<file path="config.mk">
export PLATFORM = ihp-sg13g2
export DESIGN_NAME = fetch_unit
export DESIGN_NICKNAME = d
export VERILOG_FILES = /design/src/rtl/fetch_unit.sv
export SDC_FILE = /design/constraint.sdc
export NUM_CORES = 1
export LEC_CHECK = 0
export BUFFER_PORTS_ARGS = -buffer_cell sg13g2_buf_2
export CORE_MARGIN = 25
export CORE_UTILIZATION = 52
export CTS_CLUSTER_DIAMETER = 40
export DETAILED_ROUTE_END_ITERATION = 8
export MAX_ROUTING_LAYER = Metal4
export PLACE_DENSITY = 0.78
export REMOVE_ABC_BUFFERS = 1
export SLEW_MARGIN = 10
export SYNTH_ARGS = -nofsm -noshare
export SYNTH_HDL_FRONTEND = slang
export SYNTH_SLANG_ARGS = --single-unit
</file>
<file path="constraint.sdc">
create_clock -name clk -period 1.6 [get_ports clk]
set_input_delay 0.24 -clock clk [delete_from_list [all_inputs] [get_ports clk]]
set_output_delay 0.24 -clock clk [all_outputs]
set_load 0.005 [all_outputs]
</file>
<file path="src/rtl/fetch_unit.sv">
// Instruction-fetch stage: PC register, ROM address drive and IF/ID pipeline register.
// Optional performance counters are enabled by defining FETCH_PERF_EN.
module fetch_unit #(
    parameter int unsigned N   = 32,
    parameter int unsigned INS = 1000
) (
    input  logic         clk,
    input  logic         rst,
    input  logic         stall_i,
    input  logic         flush_i,
    input  logic         branch_taken_i,
    input  logic [N-1:0] branch_target_i,
    input  logic [N-1:0] instruction_i,
    output logic [N-1:0] pc_o,
    output logic [N-1:0] instr_o,
    output logic [N-1:0] pc_id_o,
    output logic         valid_o,
`ifdef FETCH_PERF_EN
    output logic [31:0]  fetch_count_o,
    output logic [31:0]  stall_count_o,
`endif
    output logic         done_o
);

    localparam logic ST_FETCH = 1'b0;
    localparam logic ST_DONE  = 1'b1;

    localparam logic [N-1:0] LP_INS  = N'(INS);
    localparam logic [N-1:0] LP_LAST = N'(INS - 1);

    logic [N-1:0] r_pc, r_instr, r_pc_id;
    logic         r_valid, r_state;

    logic [N-1:0] w_pc_d, w_instr_d, w_pc_id_d;
    logic         w_valid_d, w_state_d;
    logic         w_load;
    logic         w_advance;

    always_comb begin
        w_pc_d    = r_pc;
        w_instr_d = r_instr;
        w_pc_id_d = r_pc_id;
        w_valid_d = r_valid;
        w_state_d = r_state;
        w_load    = 1'b0;
        w_advance = 1'b0;

        if (branch_taken_i) begin
            w_valid_d = 1'b0;
            // Out-of-range target halts fetch instead of addressing past the ROM.
            if (branch_target_i >= LP_INS) begin
                w_state_d = ST_DONE;
            end else begin
                w_pc_d    = branch_target_i;
                w_state_d = ST_FETCH;
            end
        end else if (flush_i) begin
            w_valid_d = 1'b0;
            w_advance = !stall_i && (r_state == ST_FETCH);
        end else if (!stall_i) begin
            if (r_state == ST_FETCH) begin
                w_load    = 1'b1;
                w_instr_d = instruction_i;
                w_pc_id_d = r_pc;
                w_valid_d = 1'b1;
                w_advance = 1'b1;
            end else begin
                w_valid_d = 1'b0;
            end
        end

        if (w_advance) begin
            if (r_pc == LP_LAST) begin
                w_state_d = ST_DONE;
            end else begin
                w_pc_d = r_pc + 1'b1;
            end
        end
    end

    always_ff @(posedge clk) begin
        if (!rst) begin
            r_pc    <= '0;
            r_instr <= '0;
            r_pc_id <= '0;
            r_valid <= 1'b0;
            r_state <= ST_FETCH;
        end else begin
            r_pc    <= w_pc_d;
            r_instr <= w_instr_d;
            r_pc_id <= w_pc_id_d;
            r_valid <= w_valid_d;
            r_state <= w_state_d;
        end
    end

    assign pc_o    = r_pc;
    assign instr_o = r_instr;
    assign pc_id_o = r_pc_id;
    assign valid_o = r_valid;
    assign done_o  = (r_state == ST_DONE);

`ifdef FETCH_PERF_EN
    logic [31:0] r_fetch_count, r_stall_count;

    // Both counters saturate rather than wrap.
    always_ff @(posedge clk) begin
        if (!rst) begin
            r_fetch_count <= '0;
            r_stall_count <= '0;
        end else begin
            if (w_load && (r_fetch_count != '1)) begin
                r_fetch_count <= r_fetch_count + 1'b1;
            end
            if (stall_i && !branch_taken_i && (r_stall_count != '1)) begin
                r_stall_count <= r_stall_count + 1'b1;
            end
        end
    end

    assign fetch_count_o = r_fetch_count;
    assign stall_count_o = r_stall_count;
`endif

endmodule

</file>
Yosys cells after proc, flatten, opt, wreduce, memory -nomap -nowiden
Cells that the tools add are included.
W data, S select, Z words.
{ "totals": {"output_inout_bits": 98, "in_bits": 69, "regBits": 98, "wordCells": 29} }
{ "op_classes": {"add_sub_neg": 1, "n_mux": 12, "reduce_logical": 4, "bitwise": 5, "eq_ne": 1, "n_lt_le_gt_ge": 1} }
{ "ops": {"columns": ["operator", "n"], "rows": [
  ["$mux W32", 4],
  ["$add A32 B1 Y32 const B", 1],
  ["$eq A32 B10 Y1 const B", 1],
  ["$ge A32 B10 Y1 const B", 1],
  ["$mux W1", 8],
  ["$not A1 Y1", 5],
  ["$reduce_and A4 Y1", 1],
  ["$reduce_or A3 Y1", 1],
  ["$logic_and A1 B1 Y1", 1],
  ["$logic_not A1 Y1", 1]
]} }

Longest topological paths before layout
Gate-level depths: netlist of the first run.
{ "logic_depth": {"word_depth": 5, "mapped_depth": 9, "depth_no_buf": 6} }

Worst setup path before layout of the first run
No wires, ideal clock.
{ "synth_path": {"kind": "register -> register", "start": "register r_pc[0] (netlist: pc_o[0])", "end": "register r_pc[31] (netlist: pc_o[31])", "setup_ps": 124, "slack_ps": 64, "stages_incl_launch_ff": 10, "arrival_time_ps": 1412, "t_required_ps": 1476, "synth_period_minus_slack_ps": 1536, "path_buffers": 3, "path_cell_list": "dfrbpq_1 buf_8 and3_1 buf_2 nand4_1 buf_4 nor4_2 nand4_1 or3_1 a21oi_2"} }
{ "synth_between": {"elab_chain_len": 3, "elab_cells_between_ends": 4, "cone_classes": "add/sub (1); eq/ne (1); mux (2)"} }
{ "synth_lines": {"columns": ["item", "line", "source"], "rows": [
  ["from (decl)", "31", "logic [N-1:0] r_pc, r_instr, r_pc_id;"],
  ["from (signal assigned)", "89", "r_pc <= w_pc_d;"],
  ["$add A32 B1 Y32 / $eq A32 B10 Y1 (equally long branches)", "76, 73", null],
  ["$mux W32 (*)", "73", "if (r_pc == LP_LAST) begin"],
  ["$mux W32 (*)", "72", "if (w_advance) begin"]
]} }
Every way passes the cells marked *; elsewhere a longest branch is shown, timed or not.
A chain may end at the register's enable or synchronous reset.

Worst setup path in the final report of the first run
{ "layout_path": {"start": "register r_pc[8] (netlist: pc_o[8])", "end": "register r_pc[14] (netlist: pc_o[14])"} }
Same word-level chain as after synthesis.

==> results list, run 1 <==
* Run status: complete, but fails checks
- The final reports fail on fanout limit.
- Clock-pin slew on the worst setup and hold paths: 0.04 ns
- After synthesis, the largest family of logic cells by area is simple AND/OR/NAND/NOR gates.
* Time the worst path needs with I/O delays and setup: 1.54 ns
* Pin slew with the least headroom to its limit: 0.352 ns
- Number of distinct library cell variants in the gate-level netlist after synthesis: 32
- Max_slew headroom: 0.860
* Max Root-Sink Buffers: 2
- The flow inserted 0 tap cells.
- Of the available clock period, the critical path in the final layout requires 0.964.
- The number of placed instances, taps included, is approximately 830.
- Total net switching power: just over 0.0008 W
- The worst register-to-register path has a depth of 7.
- H-tree depth: 4
- Worst Path Required: roughly 1.8 ns
* Initial Util: 0.531
* Width of the die: approximately 180 um
- Fraction of synthesized cell area taken by the top area cell type: 0.540
* Leading cell types in the layout, fill and taps excluded: 172 x sg13g2_buf_2, 98 x sg13g2_tiehi, 97 x sg13g2_dfrbpq_1
- Each instance of the synthesized netlist takes up on average ~16 um^2.
- Pwr dens: 427 nW/um^2
- In the final routing, the length of wire on Metal2 measures ~12000 um.
- Type of destination of the critical path: flip-flop
- Later-pin clock latency in the skew report: around 0.34 ns
* Proportion of power drawn by combinational gates: 0.048
- Max IR drop VDD: roughly 8600 uV
* Antenna Violating Nets Remaining: 0
* DRC viols: 0
- The final hold violation count was 0.
- Highest achievable clock rate: between 600 and 700 MHz
- Number of vias per cell: approximately 5.6
- Crit path launch type: flip-flop
* Vias in the first global route: slightly below 5000
* Share of the yosys chip area belonging to registers: 0.540
- Post-synth top area cell: sg13g2_dfrbpq_1
* Post-synthesis register bit count: a little under 100
- The number of hold buffers added after CTS was 0.
* Pint: between 0.004 and 0.005 W
* TritonCTS buffer count: 17
* Post-Route Skew: roughly 0.0043 ns
* Critical-path maximum fanout: 8
- Hold-critical path depth: 3
- Count of standard-cell rows: 34
* Post-synthesis compound-gate area fraction: 0.171
* I/O pin cnt: between 150 and 200
- Of the total power, the share spent switching nets is 0.161.
* Clock network power share: 0.285
* Total Wirelength: between 20000 and 25000 um
* Final global-route overflow total: 0
- Share of final-layout standard cells stronger than drive strength 1: 0.231
- Number of nets in the finished design: about 920
- Global-route wire length before repair: 34600 um
- The pre-antenna-repair detailed-routing pass consisted of 4 iterations.
- Accumulated negative setup slack: 0 ns
- 0 antenna diodes ended up in the layout.
- For this run, the total global-route usage over all layers was measured as 0.127.
* Syn. warnings: 1
* Final setup violation count: 0
* Initial antenna violation count: 0
- Worst hold slack: between 0.06 and 0.07 ns
- Max-cap violations in this run came to 0.
- Final instance count without filler cells: ~870
- Tightest Hold Check Type: in -> reg
- The cell sitting at the root of the clock tree is a sg13g2_buf_4.
- The floorplan step defined a die boundary enclosing 32700 um^2.
- Synthesis produced a netlist whose cell count is approximately 550.
- Total count of max-transition violations in the final report: 0
* Area of the mapped netlist: 8890 um^2
* Sink Count: slightly below 100
* Xor and xnor area share after synthesis: 0.00653
- Number of vias after detailed routing: roughly 4800
- After detailed routing, the average wire length per cell comes to roughly 26 um.
* HPWL reported at the end of detailed placement: about 19000 um
- Reg power frac: 0.667
- The library cell used most frequently in the layout, excluding fill and tap cells, is sg13g2_buf_2.
- Metal4 routed WL: about 760 um
- Multiplexer share of the synthesized area: 0.0286
* Pins over their fanout limit: 1
- Synthesis-to-layout area growth: 32.4%
- P_leak: between 300 and 400 nW
* Maximum number of pins on one net before global-route repair: 17
* Vertical die dimension: 181 um
- RePlAce Congestion: about 0.73
- Kind of critical path: reg -> reg
- Metal3 WL post-DR: roughly 10000 um
- Buffers placed on the I/O ports in this run total around 170.
- In this run, the number of DRC markers left after iteration 0 of detailed routing was around 380.
- At the worst endpoint, the arrival time is between 1.5 and 2 ns.
* Largest cells by area after synthesis: sg13g2_dfrbpq_1 54%, sg13g2_a21oi_1 8.3%, sg13g2_o21ai_1 7.2%
- Placeable core region: roughly 17000 um^2
- Of the total synthesized cell area, the portion taken by AND, OR, NAND and NOR gates is 0.202.
- TritonCTS built the clock tree.
[power groups by stage]
stage	Combinational, W	Clock [W]	Sequential (W)
2_1_floorplan	0.0000829	0	0.00339
3_3_place_gp	0.000229	0	0.00339
3_5_place_dp	0.000233	0	0.00339
4_1_cts	0.000234	0.00147	0.00335
5_1_grt	0.000267	0.00157	0.00335
6_report	0.000240	0.00143	0.00335
[cells in the mapped netlist (all sizes together)]
| cell | count |
|---|---|
| a21oi | 82 |
| a221oi | 2 |
| a22oi | 9 |
| and2 | 11 |
| and3 | 7 |
| and4 | 2 |
| buf | 51 |
| dfrbpq | 98 |
| inv | 7 |
| mux2 | 14 |
| nand2 | 87 |
| nand2b | 5 |
| nand3 | 19 |
| nand3b | 3 |
| nand4 | 10 |
| nor2 | 33 |
| nor2b | 1 |
| nor3 | 6 |
| nor4 | 13 |
| o21ai | 71 |
| or2 | 8 |
| or3 | 1 |
| or4 | 2 |
| tiehi | 1 |
| xnor2 | 3 |
| xor2 | 1 |
[per-stage QoR]
step	cell area [um^2]	utilization	total power (W)	setup WS, ns
after floorplan	9180	-	0.00347	-1.23
after global placement	11300	0.674	0.00362	0.0831
after detailed placement	11300	0.674	0.00362	0.0255
after CTS	11700	0.702	0.00505	0.0667
after global routing	11800	0.704	0.00518	-0.0276
final	11800	0.704	0.00502	0.0583
[final timing paths]
| check | from | to | slack [ns] |
|---|---|---|---|
| max reg2reg | pc_o[8] | pc_o[14] | 0.06 |
| min reg2reg | instr_o[12] | instr_o[12] | 0.31 |
| min | instruction_i[31] | instr_o[31] | 0.07 |
| max | pc_o[8] | pc_o[14] | 0.06 |
[cell type report]
class                      count  area (um^2)
timing repair buffer         241         2100
inverter                       7         38.1
multi-input combinational    390         3650
tie                           98          711
clock buffer                  17          392
fill                         829         4950
sequential                    98         4800
clock inverter                14         76.2
[kinds of logic (layout without fill, tap and decap cells)]
kind of cell	count (synthesis)	count (layout)
AOI/OAI and AO/OA	164	164
xor gates and xnor gates	4	4
buffers and inverters	58	279
DFF	98	98
muxes	14	14
other	1	98
and+or+nand+nor	208	208
[per-layer routing]
layer / vias up / part of all wire / GRT usage
Metal2: 2187 / 0.51 / 0.229
Metal5: - / 0 / -
Metal4: 0 / 0.033 / 0.00269
Metal1: 2507 / - / -
Metal3: 151 / 0.45 / 0.145
[worst max-delay path: stages (launching register included)]
cell	delay (ns)
sg13g2_dfrbpq_1	0.19
sg13g2_and4_1	0.19
sg13g2_nand4_1	0.15
sg13g2_buf_2	0.14
sg13g2_nor2_1	0.29
sg13g2_nand4_1	0.24
sg13g2_mux2_1	0.17
sg13g2_nor2_1	0.05
[registers in the layout (all words and copies together), names as in the netlist]
register / count
valid_o: 1
pc_o: 32
pc_id_o: 32
done_o: 1
instr_o: 32
[timing repair]
item / 4_1_cts / 5_1_grt
setup buffers: 0 / 1
gates resized for setup: 0 / 4
endpoints found under the setup margin: 0 / 6
Note: power is estimated with default switching activity, not from simulation.
==> run 2: changes to the inputs <==
==> constraint.sdc (replaced) <==
create_clock -name clk -period 1.6 [get_ports clk]
set_input_delay 0.24 -clock clk [delete_from_list [all_inputs] [get_ports clk]]
set_output_delay 0.24 -clock clk [all_outputs]
set_load 0.05 [all_outputs]
==> run 2 against run 1 <==
The flow still finishes with violations (fanout limit); register-to-register slack better by 0.04 ns; core utilization is 0.076 points higher; via count about the same; hold slack got worse by 0.0050 ns; first-iteration DRC count fell by 10%; routed wire length hardly changed; combinational power rose by 18%; sequential power is essentially flat; sequential share of layout area hardly changed; design area increased by 0.11%; flip-flop and latch count unchanged; critical endpoint is now pc_o[26]; largest cell class unchanged; highest routed layer unchanged.
==> results list, run 2 (synthesis gave the netlist of run 1 again) <==
- Arrival time of data at the critical path endpoint: around 1.7 ns
- Time the worst path needs with I/O delays and setup: around 1.5 ns
- The sequential cells in the finished layout cover a total of approximately 4800 um^2.
* Vias in the first global route: 5073
- Power spread over the standard cell area amounts to ~430 nW/um^2.
- Pins over their fanout limit: 1
- Worst Path Required: around 1.8 ns
- For this design the top-level I/O count stands at about 170.
* Total global routing track utilization: 0.129
- The placed instances occupy a cell area of 11300 um^2.
* Placeable core region: about 17000 um^2
- The first global-routing pass estimated ~35000 um of wire.
- Entering global routing, the biggest net connects 17 pins.
- Highest achievable clock rate: 666 MHz
- H-tree depth: 4
* Wl on Metal2: 11800 um
- Clock skew on the completed layout was measured at around 0.0043 ns.
- Max IR drop VDD: approximately 9100 uV
* Antenna Diode Count: 0
- Input and output buffers added on the ports amount to approximately 170.
- Max Root-Sink Buffers: 2
* Failing checks: fanout limit
- For the pin with the worst max-slew slack, the measured transition is about 0.28 ns.
- CTS placed an instance of sg13g2_buf_4 at the clock tree root.
* Die area: between 30000 and 40000 um^2
- Summed over all layers, the global routing overflow is 0.
- Final setup violation count: 0
- Critical hold path startpoint: branch_taken_i
- The tool flagged a number of max-cap violations equal to 0.
* Startpoint of the most critical setup path: pc_o[13]
* Tightest Hold Check Type: in -> reg
* Vertical die dimension: 181 um
* Count of standard-cell rows: 34
- Type of destination of the critical path: flip-flop
* Metal3 WL post-DR: 10300 um
- Of the available clock period, the critical path in the final layout requires 0.939.
- HPWL reported at the end of detailed placement: around 19000 um
* Top sig layer: Metal4
* Cell area after layout: 11800 um^2
* Number of vias after detailed routing: 4846
- Max_slew headroom: 0.887
- Pre-antenna DRT Iters: 4
* Total count of max-transition violations in the final report: 0
- Final-layout fill cell count: ~820
* Total Wirelength: roughly 23000 um
* Antenna Violating Nets Remaining: 0
- First DRT Iteration DRCs: 337
* Run status: complete, but fails checks
* Initial Util: 0.531
- Reg-to-reg startpoint: pc_o[13]
- Most frequent standard cell in the layout excluding fill and tap cells: sg13g2_buf_2
- TAP cells: 0
* Critical-path maximum fanout: 8
- Number of nets in the finished design: around 900
* Metal4 routed WL: between 500 and 600 um
- RePlAce Congestion: 0.740
- The worst setup path is of the reg -> reg kind.
- The final hold violation count was 0.
* Synthesis-to-layout area growth: 32.6%
* Number of vias per cell: ~5.6
- P_leak: between 300 and 400 nW
- Average wire per cell in the routed design: around 26 um
- Share of final-layout standard cells stronger than drive strength 1: 0.233
* Sink Count: 98
- Count of hold-fix buffers inserted at cts: 0
* Later-pin clock latency in the skew report: 0.34 ns
- Initial antenna violation count: 0
* Worst hold slack: around 0.064 ns
- In the routed design, unresolved DRC markers number 0.
- Leaving out fill and tap cells, the most frequent cells in the layout are 175 x sg13g2_buf_2, 98 x sg13g2_tiehi, 97 x sg13g2_dfrbpq_1.
- Clock-pin slew was measured on the worst setup and hold paths at around 0.040 ns.
- Buffers inserted during clock tree synthesis total 17.
- Width of the die: 181 um
- Area taken by multi-input logic gates: ~3700 um^2
- Crit path launch type: flip-flop
* TritonCTS clock tree: done
## run 2: final timing paths
kind,end,slack (ns),depth (start not counted)
worst min register to register,pc_id_o[16],0.31,2
worst min-delay path,valid_o,0.06,2
worst max-delay path,pc_o[26],0.1,7
worst max register to register,pc_o[26],0.1,7
## run 2: metrics by stage
| stage | power, W | setup slack (ns) | TNS, ns | instances | util |
|---|---|---|---|---|---|
| global route | 0.00520 | -0.0145 | -0.0164 | 867 | 0.705 |
| floorplan | 0.00351 | -1.34 | -89.08 | 593 | - |
| finish | 0.00506 | 0.0974 | 0 | 867 | 0.705 |
| global placement | 0.00365 | 0.0812 | 0 | 832 | 0.673 |
| detailed placement | 0.00366 | 0.0107 | 0 | 834 | 0.674 |
| CTS | 0.00507 | 0.0576 | 0 | 865 | 0.702 |
## run 2: critical path: stages, from the launching register on
cell and delay [ns]:
sg13g2_dfrbpq_1 0.25, sg13g2_and3_1 0.20, sg13g2_nand4_1 0.22, sg13g2_nor4_2 0.18, sg13g2_buf_2 0.16, sg13g2_nand4_1 0.15, sg13g2_or2_1 0.14, sg13g2_a21oi_1 0.08
## run 2: repair_timing
action | CTS | global route
gates resized for setup | 0 | 5
setup buffers | 0 | 2
endpoints found under the setup margin | 0 | 14
## run 2: final cells by class
class | instances | share of cell area
clock buffers | 17 | 0.0333
clock inverters | 14 | 0.00647
inverters | 7 | 0.00323
multi-input cells | 390 | 0.310
flip-flops and latches | 98 | 0.408
tie cells | 98 | 0.0604
repair buffers | 243 | 0.179
## run 2: routing by layer
layer | vias up | GRT usage
Metal3 | 111 | 0.148
Metal2 | 2224 | 0.231
Metal4 | 0 | 0.00269
Metal1 | 2511 | -
Metal5 | - | -
## run 2: power breakdown
part           internal (W)  switching, W
clock              0.000782      0.000649
combinational     0.0000916      0.000190
sequential          0.00334    0.00000867
==> run 3: changes to the inputs <==
==> constraint.sdc (replaced) <==
create_clock -name clk -period 1.6 [get_ports clk]
set_input_delay 0 -clock clk [delete_from_list [all_inputs] [get_ports clk]]
set_output_delay 0 -clock clk [all_outputs]
set_load 0.01 [all_outputs]
==> run 3 against run 2 <==
The run still ends with fanout limit unresolved; clock skew up 0.00085 ns; routed wire length is 4.9% higher; hold slack got worse by 0.027 ns; critical path depth up 1; critical endpoint unchanged; register-to-register slack about the same; sequential power about the same; largest power group unchanged; clock power barely moved; non-clock buffer count up 45; critical path type unchanged.
==> results list, run 3 (synthesis gave the netlist of run 1 again) <==
- Most frequent standard cell in the layout excluding fill and tap cells: sg13g2_buf_2
* RePlAce Congestion: just over 0.7
- The final hold violation count was 0.
* HPWL reported at the end of detailed placement: 18300 um
- Pre-antenna DRT Iters: 4
- DRC viols: 0
* Tightest Hold Check Type: in -> reg
* Critical-path maximum fanout: 8
- Placeable core region: ~17000 um^2
- TritonCTS clock tree: done
- Max_slew headroom: 0.877
- During I/O placement, the number of pins put on the boundary was between 150 and 200.
- Worst Path Required: roughly 1.8 ns
* Max-cap viol count: 0
- The critical path in this run is classified as reg -> reg.
- Once routing completed, OpenROAD measured the worst setup slack at approximately 0.09 ns.
- Setup repair after global routing could not meet its margin everywhere.
* Total Wirelength: 23800 um
- Worst R2R End: pc_o[26]
* Total global routing track utilization: 0.135
- In the routed layout, each cell is associated on average with a via count of ~5.6.
- Clock-pin slew on the worst setup and hold paths: roughly 0.040 ns
- Vertical die dimension: 181 um
- Hold is met by about 0.037 ns.
* Port Buffer Count: 166
- From left edge to right edge, the die measures ~180 um.
- The checks that failed: fanout limit.
* Accumulated negative setup slack: 0 ns
* Run status: complete, but fails checks
- Max Root-Sink Buffers: 2
- The via count of the first global-routing pass came to between 5000 and 6000.
- Average wire per cell in the routed design: 26.1 um
- At the worst endpoint, the arrival time is ~1.7 ns.
* Synthesis-to-layout area growth: 40.5%
- Sink Count: 98
* P_leak: 345 nW
- The layout has 760 filler cells.
- Leading cell types in the layout, fill and taps excluded: 175 x sg13g2_buf_2, 98 x sg13g2_dfrbpq_1, 98 x sg13g2_tiehi
- Post-Route Skew: approximately 0.0052 ns
* Worst slack, placed: ~0.068 ns
- Summed over all layers, the global routing overflow is 0.
- Crit path launch type: flip-flop
- Final setup violation count: 0
* Antenna Violating Nets Remaining: 0
- The number of clock buffers added by TritonCTS is 17.
* Pin slew with the least headroom to its limit: roughly 0.31 ns
* Metal3 WL post-DR: 10600 um
- The worst hold path begins at branch_target_i[4].
- Die area: approximately 33000 um^2
- The highest layer touched by signal routing is Metal4.
- Entering global routing, the biggest net connects 17 pins.
- Clock latency on the worst-skew pair, taken at its later pin, is 0.34 ns.
- Hold-critical path depth: 4
- Measured on the finished design, the core utilization comes to 0.747.
- Number of vias after detailed routing: a little over 5000
- H-tree depth: 4
- Derived from the worst setup path, the maximum achievable clock frequency is ~660 MHz.
- Type of destination of the critical path: flip-flop
* Pwr dens: 408 nW/um^2
- The first global-routing pass estimated around 37000 um of wire.
- For this configuration, the core starts out at a cell density of 0.531.
- In this run, placement finished with an instance count of 833.
- Number of nets in the finished design: around 970
* Reg-to-reg startpoint: pc_o[12]
- Startpoint of the most critical setup path: pc_o[12]
- CTS placed an instance of sg13g2_buf_4 at the clock tree root.
* Post-route clock period utilization: 0.942
- Final instance count without filler cells: around 900
- After layout, the minimum clock period comes to 1.51 ns.
- The number of max-fanout violations in the final report is 1.
- Initial antenna violation count: 0
- Across the placement rows, the number of tap cells is 0.
* Share of final-layout standard cells stronger than drive strength 1: 0.218
- Total count of max-transition violations in the final report: 0
- Wl on Metal2: 12300 um
- Internal reg-to-reg setup slack: between 0.09 and 0.1 ns
* Length in cells of the worst reg-to-reg path: 8
* Max IR drop VDD: approximately 8000 uV
* Metal4 routed WL: 935 um
- Antenna Diode Count: 0
* Count of standard-cell rows: 34
- First DRT Iteration DRCs: 354
* Worst hold path endpoint: pc_o[4]
==> run 3: worst max-delay path by stage <==
stage	end	slack, ns	cells after the start
6_report	pc_o[26]	0.09	8
5_1_grt	pc_o[6]	-0.03	7
4_1_cts	pc_o[26]	0.04	7
3_5_place_dp	pc_o[26]	0.07	7
3_3_place_gp	pc_o[14]	0.14	7
2_1_floorplan	instr_o[0]	-1.22	5
==> run 3: layer usage <==
metal	GRT usage	vias up
Metal1	-	2597
Metal2	0.247	2365
Metal3	0.150	174
Metal4	0.00296	0
Metal5	-	-
==> run 3: repair_timing <==
item	CTS	global route
setup buffers	0	3
endpoints found under the setup margin	0	17
endpoints found under the hold margin	47	1
gates resized for setup	0	2
hold buffers	44	1
==> run 3: worst max-delay path: stages, from the launching register on <==
cell and delay [ns]:
sg13g2_dfrbpq_1 0.25, sg13g2_and3_1 0.18, sg13g2_nand4_1 0.13, sg13g2_buf_2 0.12, sg13g2_nor4_2 0.16, sg13g2_buf_2 0.16
sg13g2_nand4_1 0.16, sg13g2_or2_1 0.14, sg13g2_a21oi_1 0.07
==> run 3: metrics by stage <==
stage          power, W  area, um^2
2_1_floorplan   0.00348        9180
3_3_place_gp    0.00362       11200
3_5_place_dp    0.00362       11200
4_1_cts         0.00510       12400
5_1_grt         0.00525       12500
6_report        0.00509       12500
==> run 3: final cells by class <==
type	count	area, um^2	share of cell area
Timing Repair Buffer	288	2830	0.227
Sequential cell	98	4800	0.385
Multi-Input combinational cell	390	3630	0.291
Inverter	7	38.1	0.00305
Clock inverter	14	76.2	0.00610
Tie cell	98	711	0.0570
Clock buffer	17	392	0.0314
==> run 3: power by group <==
| part | total (W) | internal [W] | switching (W) |
|---|---|---|---|
| clock | 0.00142 | 0.000781 | 0.000642 |
| sequential | 0.00335 | 0.00334 | 0.00000922 |
| combinational | 0.000316 | 0.000148 | 0.000168 |
| total | 0.00509 | 0.00427 | 0.000820 |
